File: src/rtl/sort_pkg.sv
// ----------------------------------------------------------------------------
// sort_pkg
// Shared types and helpers for the sort output checker.
//   clog2        : ceiling log2, never below 1, used to size the length fields
//   state_t      : checker FSM states (IDLE, IN_PKT)
//   pkt_status_t : status of one finished packet (length plus error flags)
// ----------------------------------------------------------------------------
package sort_pkg;

    // The packet length inside pkt_status_t is wide enough for any
    // MAX_LENGTH. Modules narrow it to their own ADDR_WIDTH+1 on output.
    localparam int PKT_LEN_W = 32;

    typedef enum logic [0:0] {
        IDLE   = 1'b0,
        IN_PKT = 1'b1
    } state_t;

    typedef struct packed {
        logic [PKT_LEN_W-1:0] len;
        logic                 err_order;
        logic                 err_frame;
        logic                 err_len;
    } pkt_status_t;

    // Returns at least 1. This keeps the length field wide enough to hold
    // MAX_LENGTH+1 when MAX_LENGTH is 1.
    function automatic int clog2(input int value);
        int result;
        int span;
        result = 0;
        span   = 1;
        while (span < value) begin
            span   = span * 2;
            result = result + 1;
        end
        if (result < 1) begin
            result = 1;
        end
        return result;
    endfunction

endpackage

File: src/rtl/sort_chk_cmp.sv
// ----------------------------------------------------------------------------
// sort_chk_cmp
// Combinational less-than between the current beat and the registered
// previous beat of the packet.
//   DATA_WIDTH : width of both operands
//   SIGNED_CMP : 1 compares as two's complement, 0 compares as unsigned
// Ports:
//   cur_data  in  current beat
//   prev_data in  previous beat (registered by the caller)
//   is_less   out cur_data < prev_data
// ----------------------------------------------------------------------------
module sort_chk_cmp
    import sort_pkg::*;
#(
    parameter int DATA_WIDTH = 16,
    parameter bit SIGNED_CMP = 1'b0
) (
    input  logic [DATA_WIDTH-1:0] cur_data,
    input  logic [DATA_WIDTH-1:0] prev_data,
    output logic                  is_less
);

    // The signedness is fixed at elaboration, so only one comparator is built.
    generate
        if (SIGNED_CMP) begin : g_signed
            assign is_less = $signed(cur_data) < $signed(prev_data);
        end else begin : g_unsigned
            assign is_less = cur_data < prev_data;
        end
    endgenerate

endmodule

File: config.mk
export PLATFORM = ihp-sg13g2
export DESIGN_NAME = sort_chk_cmp
export DESIGN_NICKNAME = d
export VERILOG_FILES = /design/src/rtl/sort_pkg.sv /design/src/rtl/sort_chk_cmp.sv
export SDC_FILE = /design/constraint.sdc
export NUM_CORES = 1
export LEC_CHECK = 0
export BUFFER_PORTS_ARGS = -buffer_cell sg13g2_buf_2
export CAP_MARGIN = 20
export CORE_AREA = 25 25 88 91
export DETAILED_ROUTE_END_ITERATION = 7
export DIE_AREA = 0 0 113 116
export PLACE_DENSITY_LB_ADDON = 0.05
export SLEW_MARGIN = 20
export SYNTH_ARGS = -nofsm -noshare
export SYNTH_HDL_FRONTEND = slang
export SYNTH_SLANG_ARGS = --single-unit
File: constraint.sdc
create_clock -name vclk -period 1
set_clock_uncertainty 0.05 [all_clocks]
set_input_delay 0.2 -clock vclk [all_inputs]
set_output_delay 0.2 -clock vclk [all_outputs]
set_load 0.05 [all_outputs]
==> reports/results.ini, run 1 <==
[outcome]
violations = negative setup slack
outcome = finished with violations

[final_layout]
synthToLayoutAreaGrowth_pct = 95.7
drive_above_1_share_pct = 36.4
regArea_um2 = 0
fillCellCount = 303
clkbuf_count = 0
n_antenna_cell = 0
stdcell_area_um2 = 1070
fin_nets = 141
n_sequential_cell = 0

[global_routing]
grt_pass1_wl_mm = 3.12
antenna_found_initial = 0
grt_max_degree = 4
track_usage_pct = 2.12
grt_pass1_vias = 546
grt_overflow = 0

[power]
pwr-share-comb_pct = 99.9
p_seq_uw = 0
total_power_uw = 166
switchingPower_uw = 66.7
top_power_group = combinational cells
comb_power_uw = 166
swShare_pct = 40.2
p_seq_share_pct = 0
powerDensity_nw_per_um2 = 155
leakage_nw = 187
ir_drop_mv = 0.704
p_int_uw = 99.1

[run]
cap_violations = 0

[clock_tree]
cts_hold_repair.buffers = 0
post-cts-setup-buffer-count = 0

[logic_synthesis]
syn_inst = 55
yosysTopAreaCell = xnor2_1
avgSynthCellArea_um2 = 9.93
synth_top_area_share_pct = 13.3
ys_top_cells_by_area = xnor2_1 (13%), a221oi_1 (11%), nor2b_1 (10%)
ys_warn_count = 0
ys_seq_area_share_pct = 0
synth_area_um2 = 546
synthesis.nets = 87
synthDistinctLibCells = 17

[drt]
ant_nets = 0
avgViaCountPerCell = 4.43
firstDrtPassIters = 3
vias = 474
drt_wl_total_mm = 2.13
drtIter0Drc = 9
wl_per_cell_um = 19.9
drc_errors = 0

[die]
num_rows = 17
num_io_pins = 33
die-area_um2 = 13100
core_um2 = 4010
die_x_um = 113
die_h_um = 116
initial_core_util_pct = 13.6
num_tap_cells = 0

[timing]
min_period_ps = 1250
maxSlewHeadroom_pct = 92.8
drv_slew = 0
timing.final.crit_share_pct = 125
drv_fanout = 0
worst_pin_slew_ps = 181
hold_viol = 0
rsz0062_at_grt = true
final.setup.tns_ps = -249
max_freq_ghz = 0.800
setup_ws_ps = -249
setup_viol = 1

[placed_design]
gp_congestion = 0.497
placed_area_um2 = 989
dpl_worst_slack_ps = -338
portBuffers = 33
hpwlAfterDp_mm = 2.02

[setup_path]
worstSetupPathType = input pin to output port
worst_ep_arrival_time_ps = 1000
path_max_fanout = 2
cp-end-kind = output port
start_kind = input pin
cp.required_ps = 750

[min_path]
hold_path.class = input pin to output port

==> stage by stage <==
stage	hold slack [ps]	utilization [%]	cells
6_report	729	26.7	107
5_1_grt	763	26.7	107
4_1_cts	739	25.2	107
3_5_place_dp	768	24.7	107
3_3_place_gp	765	24.7	107
2_1_floorplan	595	-	55
==> synth_stat cells <==
master and count:
inv_1 8, nor2b_1 6, nand2b_1 5, nor3_1 5, xnor2_1 5, a221oi_1 4
o21ai_1 4, a21oi_1 3, nor2_1 3, nand2_1 2, nand4_1 2, nor2b_2 2
or3_1 2, a22oi_1 1, and3_1 1, nor3_2 1, xor2_1 1
==> per-layer routing <==
metal   up-vias  share of wire, %  wire length [µm]  track usage, %
Metal4        0                 0                 0               0
Metal5        -                 0                 0               0
Metal1      296                 -                 -               -
Metal3        0                40               857            3.39
Metal2      178                60              1270            5.27
==> power groups by stage <==
stage	Clock, mW	Sequential (mW)	Combinational, mW
after floorplan	0	0	0.0676
after global placement	0	0	0.150
after CTS	0	0	0.158
after detailed placement	0	0	0.149
after global routing	0	0	0.185
==> critical path: stages <==
cell	delay [ps]
buf_2	60
nor2b_2	80
nor3_2	90
nand4_1	180
a21oi_1	110
or3_1	110
a21oi_2	70
buf_8	100
==> what timing repair did <==
item / 4_1_cts / 5_1_grt
resized for setup: 3 / 4
pin swaps: 2 / 1
endpoints found under the setup margin: 1 / 1
==> placed cells by master, fill, tap and decap left out, types with 2 or more instances in the layout <==
master    instances
a21oi_1           2
a221oi_1          4
buf_1            19
buf_2            30
buf_8             2
inv_1             8
nand2_1           2
nand2b_1          5
nand4_1           2
nor2_1            3
nor2b_1           6
nor2b_2           2
nor3_1            3
nor3_2            3
o21ai_1           4
or3_1             2
xnor2_1           5
==> final timing paths <==
| path | startpoint | to | slack (ps) | cells after the start |
|---|---|---|---|---|
| max | cur_data[11] | is_less | -250 | 8 |
| min | prev_data[11] | is_less | 730 | 5 |
==> final cells by class <==
cell class | count | area, µm² | share of cell area (%)
multi-input combinational | 47 | 523 | 48.9
timing repair buffer | 52 | 503 | 47.0
inverter | 8 | 43.5 | 4.07
==> cell families after synthesis <==
kind of cell | count (synthesis) | share of synthesized area [%]
AO/OA/AOI/OAI | 12 | 24.2
buffers and inverters | 8 | 7.97
XOR/XNOR | 6 | 15.9
AND/OR/NAND/NOR | 29 | 51.8
Note: power is estimated with default switching activity, not from simulation.
==> run 2: changes to the inputs <==
--- a/config.mk
+++ b/config.mk
@@ -5,6 +5,7 @@
 export SDC_FILE = /design/constraint.sdc
 export NUM_CORES = 1
 export LEC_CHECK = 0
+export ABC_AREA = 1
 export BUFFER_PORTS_ARGS = -buffer_cell sg13g2_buf_2
 export CAP_MARGIN = 20
 export CORE_AREA = 25 25 88 91
==> run 2 against run 1 <==
  * The flow still finishes with violations (negative setup slack)
  * Combinational power about the same
  * Sequential cell count unchanged
  * Wire length decreased by 3.3%
  * Design area increased by 1.9%
==> reports/results.ini, run 2 <==
[final_layout]
fin_nets = 147  ; was 141
regArea_um2 = 0  ; unchanged
drive_above_1_share_pct = 51.3  ; was 36.4%
final_common_cell = buf_2  ; unchanged
n_sequential_cell = 0  ; unchanged
stdcell_area_um2 = 1090  ; was 1070 µm²
synthToLayoutAreaGrowth_pct = 97.4  ; was 95.7%
n_antenna_cell = 0  ; unchanged
final_cell_mix = buf_2 (29), inv_1 (17), buf_1 (14), nand2_2 (13), a22oi_1 (7)  ; was buf_2 (30), buf_1 (19), inv_1 (8), nor2b_1 (6)
clkbuf_count = 0  ; unchanged

[timing]
setup_viol = 1  ; unchanged
drv_slew = 0  ; unchanged
rsz0062_at_grt = true  ; unchanged
hold_ws_ps = 706  ; was 729 ps
maxSlewHeadroom_pct = 94.4  ; was 92.8%
min_period_ps = 1170  ; was 1250 ps
timing.final.crit_share_pct = 117  ; was 125%
final.setup.tns_ps = -173  ; was -249 ps
worst_pin_slew_ps = 141  ; was 181 ps
hold_viol = 0  ; unchanged
max_freq_ghz = 0.853  ; was 0.800 GHz
setup_ws_ps = -173  ; was -249 ps
drv_fanout = 0  ; unchanged

[logic_synthesis]
avgSynthCellArea_um2 = 8.36  ; was 9.93 µm²
yosysTopAreaCell = inv_1  ; was xnor2_1
synth.top_cells.by_count = inv_1 (19), nand2_1 (8), a22oi_1 (7), nand2_2 (7), nor2_1 (7)  ; was inv_1 (8), nor2b_1 (6), nand2b_1 (5), nor3_1 (5), xnor2_1 (5)
synth_top_area_share_pct = 18.8  ; was 13.3%
synth_area_um2 = 552  ; was 546 µm²
synthDistinctLibCells = 17  ; unchanged
ys_warn_count = 0  ; unchanged
ys_seq_area_share_pct = 0  ; unchanged
synthesis.nets = 98  ; was 87
ys_top_cells_by_area = inv_1 (19%), nand2_2 (14%), a22oi_1 (14%)  ; was xnor2_1 (13%), a221oi_1 (11%), nor2b_1 (10%)
yosysMostFrequentCell = inv_1  ; unchanged
syn_inst = 66  ; was 55

[power]
pwr-share-comb_pct = 99.9  ; about the same
comb_power_uw = 169  ; was 166 µW
ir_drop_mv = 0.518  ; was 0.704 mV
switchingPower_uw = 75.5  ; was 66.7 µW
p_seq_share_pct = 0  ; about the same
top_power_group = combinational cells  ; unchanged
swShare_pct = 44.5  ; was 40.2%
leakage_nw = 185  ; was 187 nW
total_power_uw = 170  ; was 166 µW
p_int_uw = 93.9  ; was 99.1 µW
p_seq_uw = 0
powerDensity_nw_per_um2 = 156  ; was 155 nW/µm²

[drt]
firstDrtPassIters = 3  ; unchanged
drt_wl_total_mm = 2.05  ; was 2.13 mm
drc_errors = 0  ; unchanged
vias = 483  ; was 474
drtIter0Drc = 14  ; was 9
avgViaCountPerCell = 4.27  ; was 4.43
ant_nets = 0  ; unchanged
wl_per_cell_um = 18.2  ; was 19.9 µm

[global_routing]
grt_overflow = 0  ; unchanged
antenna_found_initial = 0  ; unchanged
track_usage_pct = 2.12  ; unchanged
grt_pass1_wl_mm = 3.24  ; was 3.12 mm
grt_max_degree = 3  ; was 4
use_metal2_pct = 5.20  ; was 5.27%
busiest_layer = Metal2  ; unchanged
grt_pass1_vias = 591  ; was 546
use_metal3_pct = 3.44  ; was 3.39%
metal4_usage_pct = 0  ; unchanged

[outcome]
violations = negative setup slack  ; unchanged
outcome = finished with violations  ; unchanged

[die]
num_tap_cells = 0  ; unchanged
die-area_um2 = 13100  ; unchanged
num_io_pins = 33  ; unchanged
num_rows = 17  ; unchanged
initial_core_util_pct = 13.8  ; was 13.6%
die_h_um = 116  ; unchanged
core_um2 = 4010  ; unchanged
die_x_um = 113  ; unchanged

[placed_design]
gp_congestion = 0.526  ; was 0.497
portBuffers = 33  ; unchanged
placed_area_um2 = 953  ; was 989 µm²
hpwlAfterDp_mm = 1.91  ; was 2.02 mm

[min_path]
holdPathStages = 6  ; was 5
hold_path.class = input pin to output port  ; unchanged

[setup_path]
start_kind = input pin  ; unchanged
cp-end-kind = output port  ; unchanged
worst_ep_arrival_time_ps = 920  ; was 1000 ps
worstSetupPathType = input pin to output port  ; unchanged
path_max_fanout = 2  ; unchanged
cp.required_ps = 750  ; about the same

[run]
cap_violations = 0  ; unchanged

[clock_tree]
post-cts-setup-buffer-count = 0  ; unchanged

==> run 2: area by class of cell <==
| cell class | count | area [µm²] |
|---|---|---|
| fillers | 310 | 2920 |
| multi-input cells | 45 | 472 |
| inverters | 21 | 136 |
| repair buffers | 47 | 481 |
==> run 2: final timing paths <==
kind / end / start / slack, ps
max: is_less / cur_data[11] / -170
min: is_less / cur_data[15] / 710
==> run 2: stage by stage <==
step                cells  worst slack (ps)  util, %
global route          113              -252     27.1
floorplan              66             -85.5        -
finish                113              -173     27.1
global placement      113              -229     23.8
detailed placement    113              -233     23.8
CTS                   113              -182     25.1
==> run 2: power groups by stage <==
stage | Combinational [mW] | Clock [mW] | Sequential (mW)
after floorplan | 0.0688 | 0 | 0
after global placement | 0.139 | 0 | 0
after detailed placement | 0.140 | 0 | 0
after global routing | 0.190 | 0 | 0
after CTS | 0.155 | 0 | 0
==> run 2: worst max-delay path, cell delays in order <==
cell and delay (ps):
buf_2 60, inv_2 30, nor2_2 30, a21oi_2 60
nand3b_1 150, nor3_2 130, nand2_2 60, nand2_2 40
a21oi_2 60, buf_8 100
==> run 2: per-layer routing <==
layer   part of all wire [%]  vias to the layer above  routed length [µm]
Metal5                     0                        -                   0
Metal4                     0                        0                   0
Metal3                    42                        0                 871
Metal2                    58                      185                1180
Metal1                     -                      298                   -
==> run 2: logic make-up after synthesis <==
| group | Yosys count | share of synthesized area [%] |
|---|---|---|
| buffers and inverters | 21 | 22.7 |
| and+or+nand+nor | 32 | 52.7 |
| AOI/OAI and AO/OA | 13 | 24.6 |
==> run 2: timing repair <==
item | 4_1_cts | 5_1_grt
gates resized for setup | 7 | 13
gates cloned | 0 | 0
setup endpoints to repair | 1 | 1
hold buffers | 0 | 0
pin swaps | 2 | 7
==> run 3: changes to the inputs <==
==> constraint.sdc (replaced) <==
create_clock -name vclk -period 1.5
set_clock_uncertainty 0.05 [all_clocks]
set_input_delay 0.3 -clock vclk [all_inputs]
set_output_delay 0.3 -clock vclk [all_outputs]
set_load 0.05 [all_outputs]
==> run 3 against run 2 <==
  * Sequential share of layout area stayed put
  * Highest routed layer unchanged
  * Utilization is 5.8 points lower
  * Global-route usage is 0.18 points lower
  * The run now ends clean
  * Clock-buffer cell count stayed put
  * Wire length is 8.0% lower
  * Largest cell class is now multi-input gates
  * Non-clock buffer count is 14 lower
==> reports/results.ini, run 3 (synthesized netlist as in run 2, its figures left out) <==
[power]
p_int_uw = 43.7  ; was 93.9 µW
p_seq_uw = 0
ir_drop_mv = 0.270  ; was 0.518 mV
pwr-share-comb_pct = 99.8  ; was 99.9%
swShare_pct = 48.8  ; was 44.5%
p_seq_share_pct = 0  ; about the same
powerDensity_nw_per_um2 = 100  ; was 156 nW/µm²
leakage_nw = 194  ; was 185 nW
comb_power_uw = 85.5  ; was 169 µW
top_power_group = combinational cells  ; unchanged
switchingPower_uw = 41.8  ; was 75.5 µW

[final_layout]
synthToLayoutAreaGrowth_pct = 55.3  ; was 97.4%
post-route-util_pct = 21.4  ; was 27.1%
final_cell_mix = buf_2 (32), inv_1 (19), nand2_1 (8)  ; was buf_2 (29), inv_1 (17), buf_1 (14), nand2_2 (13), a22oi_1 (7)
fin_nets = 133  ; was 147
final_common_cell = buf_2  ; unchanged
fillCellCount = 325  ; was 310
drive_above_1_share_pct = 45.5  ; was 51.3%
clkbuf_count = 0  ; unchanged
fin_cells = 99  ; was 113
n_sequential_cell = 0  ; unchanged
n_antenna_cell = 0  ; unchanged
regArea_um2 = 0  ; unchanged

[timing]
worst_pin_slew_ps = 130  ; was 141 ps
drv_slew = 0  ; unchanged
rsz0062_at_grt = false  ; was true
hold_ws_ps = 848  ; was 706 ps
drv_fanout = 0  ; unchanged
setup_viol = 0  ; was 1
max_freq_ghz = 0.714
hold_viol = 0  ; unchanged
min_period_ps = 1400
timing.final.crit_share_pct = 93.3
maxSlewHeadroom_pct = 94.8  ; was 94.4%
final.setup.tns_ps = 0  ; was -173 ps

[die]
die_h_um = 116  ; unchanged
num_io_pins = 33  ; unchanged
initial_core_util_pct = 13.8  ; unchanged
die-area_um2 = 13100  ; unchanged
die_x_um = 113  ; unchanged
num_rows = 17  ; unchanged
num_tap_cells = 0  ; unchanged
core_um2 = 4010  ; unchanged

[drt]
vias = 440  ; was 483
wl_per_cell_um = 19.1  ; was 18.2 µm
firstDrtPassIters = 2  ; was 3
drt_wl_total_mm = 1.89  ; was 2.05 mm
drt-metal2-wl_mm = 1.09  ; was 1.18 mm
top_layer_used = Metal3  ; unchanged
metal4_length_um = 0  ; unchanged
wl_metal3_um = 805  ; was 871 µm
ant_nets = 0  ; unchanged
drtIter0Drc = 19  ; was 14
avgViaCountPerCell = 4.44  ; was 4.27
drc_errors = 0  ; unchanged

[placed_design]
placedCellCount = 99  ; was 113
hpwlAfterDp_mm = 1.83  ; was 1.91 mm
gp_congestion = 0.526  ; about the same
portBuffers = 33  ; unchanged

[clock_tree]
cts_hold_repair.buffers = 0  ; unchanged
post-cts-setup-buffer-count = 0  ; unchanged
cts_resized = 0  ; was 7

[setup_path]
cp-end-kind = output port  ; unchanged
worstSetupPathType = input pin to output port  ; unchanged
cp.required_ps = 1150  ; was 750 ps
start_kind = input pin  ; unchanged
worst_ep_arrival_time_ps = 1050  ; was 920 ps
path_max_fanout = 2  ; unchanged

[global_routing]
grt_pass1_vias = 468  ; was 591
track_usage_pct = 1.94  ; was 2.12%
grt_pass1_wl_mm = 2.87  ; was 3.24 mm
grt_max_degree = 3  ; unchanged
grt_overflow = 0  ; unchanged
antenna_found_initial = 0  ; unchanged

[min_path]
hold_path.class = input pin to output port  ; unchanged

[outcome]
outcome = complete, no violations  ; was finished with violations

[run]
cap_violations = 0  ; unchanged

==> run 3: worst max-delay path: stages <==
cell and delay [ps]:
buf_2 70, inv_4 30, nor2_2 20, nor2_1 60, nand2_1 50, nand2_1 40, nand2_2 50, nand2_2 30
nand2_2 40, nand2_2 30, nand2_2 50, nand2_2 30, nand2_2 50, a21oi_2 60, buf_4 130
==> run 3: worst paths after layout <==
check                 end         start  cells after the start  slack [ps]
setup / recovery  is_less   cur_data[2]                     15         100
hold / removal    is_less  cur_data[15]                      5         850
==> run 3: power by group through the flow <==
stage | logic [mW] | clock network [mW] | registers [mW]
2_1_floorplan | 0.0459 | 0 | 0
3_3_place_gp | 0.0855 | 0 | 0
3_5_place_dp | 0.0855 | 0 | 0
4_1_cts | 0.0857 | 0 | 0
5_1_grt | 0.0972 | 0 | 0
==> run 3: stage by stage <==
| stage | worst slack [ps] | instance area [µm²] | power, mW |
|---|---|---|---|
| final | 99.8 | 856 | 0.0857 |
| after CTS | 62.0 | 851 | 0.0857 |
| after global placement | 67.3 | 851 | 0.0855 |
| after detailed placement | 61.2 | 851 | 0.0855 |
| after floorplan | 215 | 552 | 0.0459 |
| after global routing | 12.3 | 856 | 0.0972 |
==> run 3: layout make-up <==
| type | count | area, µm² | area share [%] |
|---|---|---|---|
| multi-input combinational | 45 | 426 | 49.8 |
| inverter | 21 | 125 | 14.6 |
| timing repair buffer | 33 | 305 | 35.6 |
==> run 3: routing by layer <==
metal | track usage (%) | vias to the layer above
Metal1 | - | 270
Metal2 | 4.85 | 170
Metal5 | 0 | -
Metal4 | 0 | 0
Metal3 | 3.08 | 0
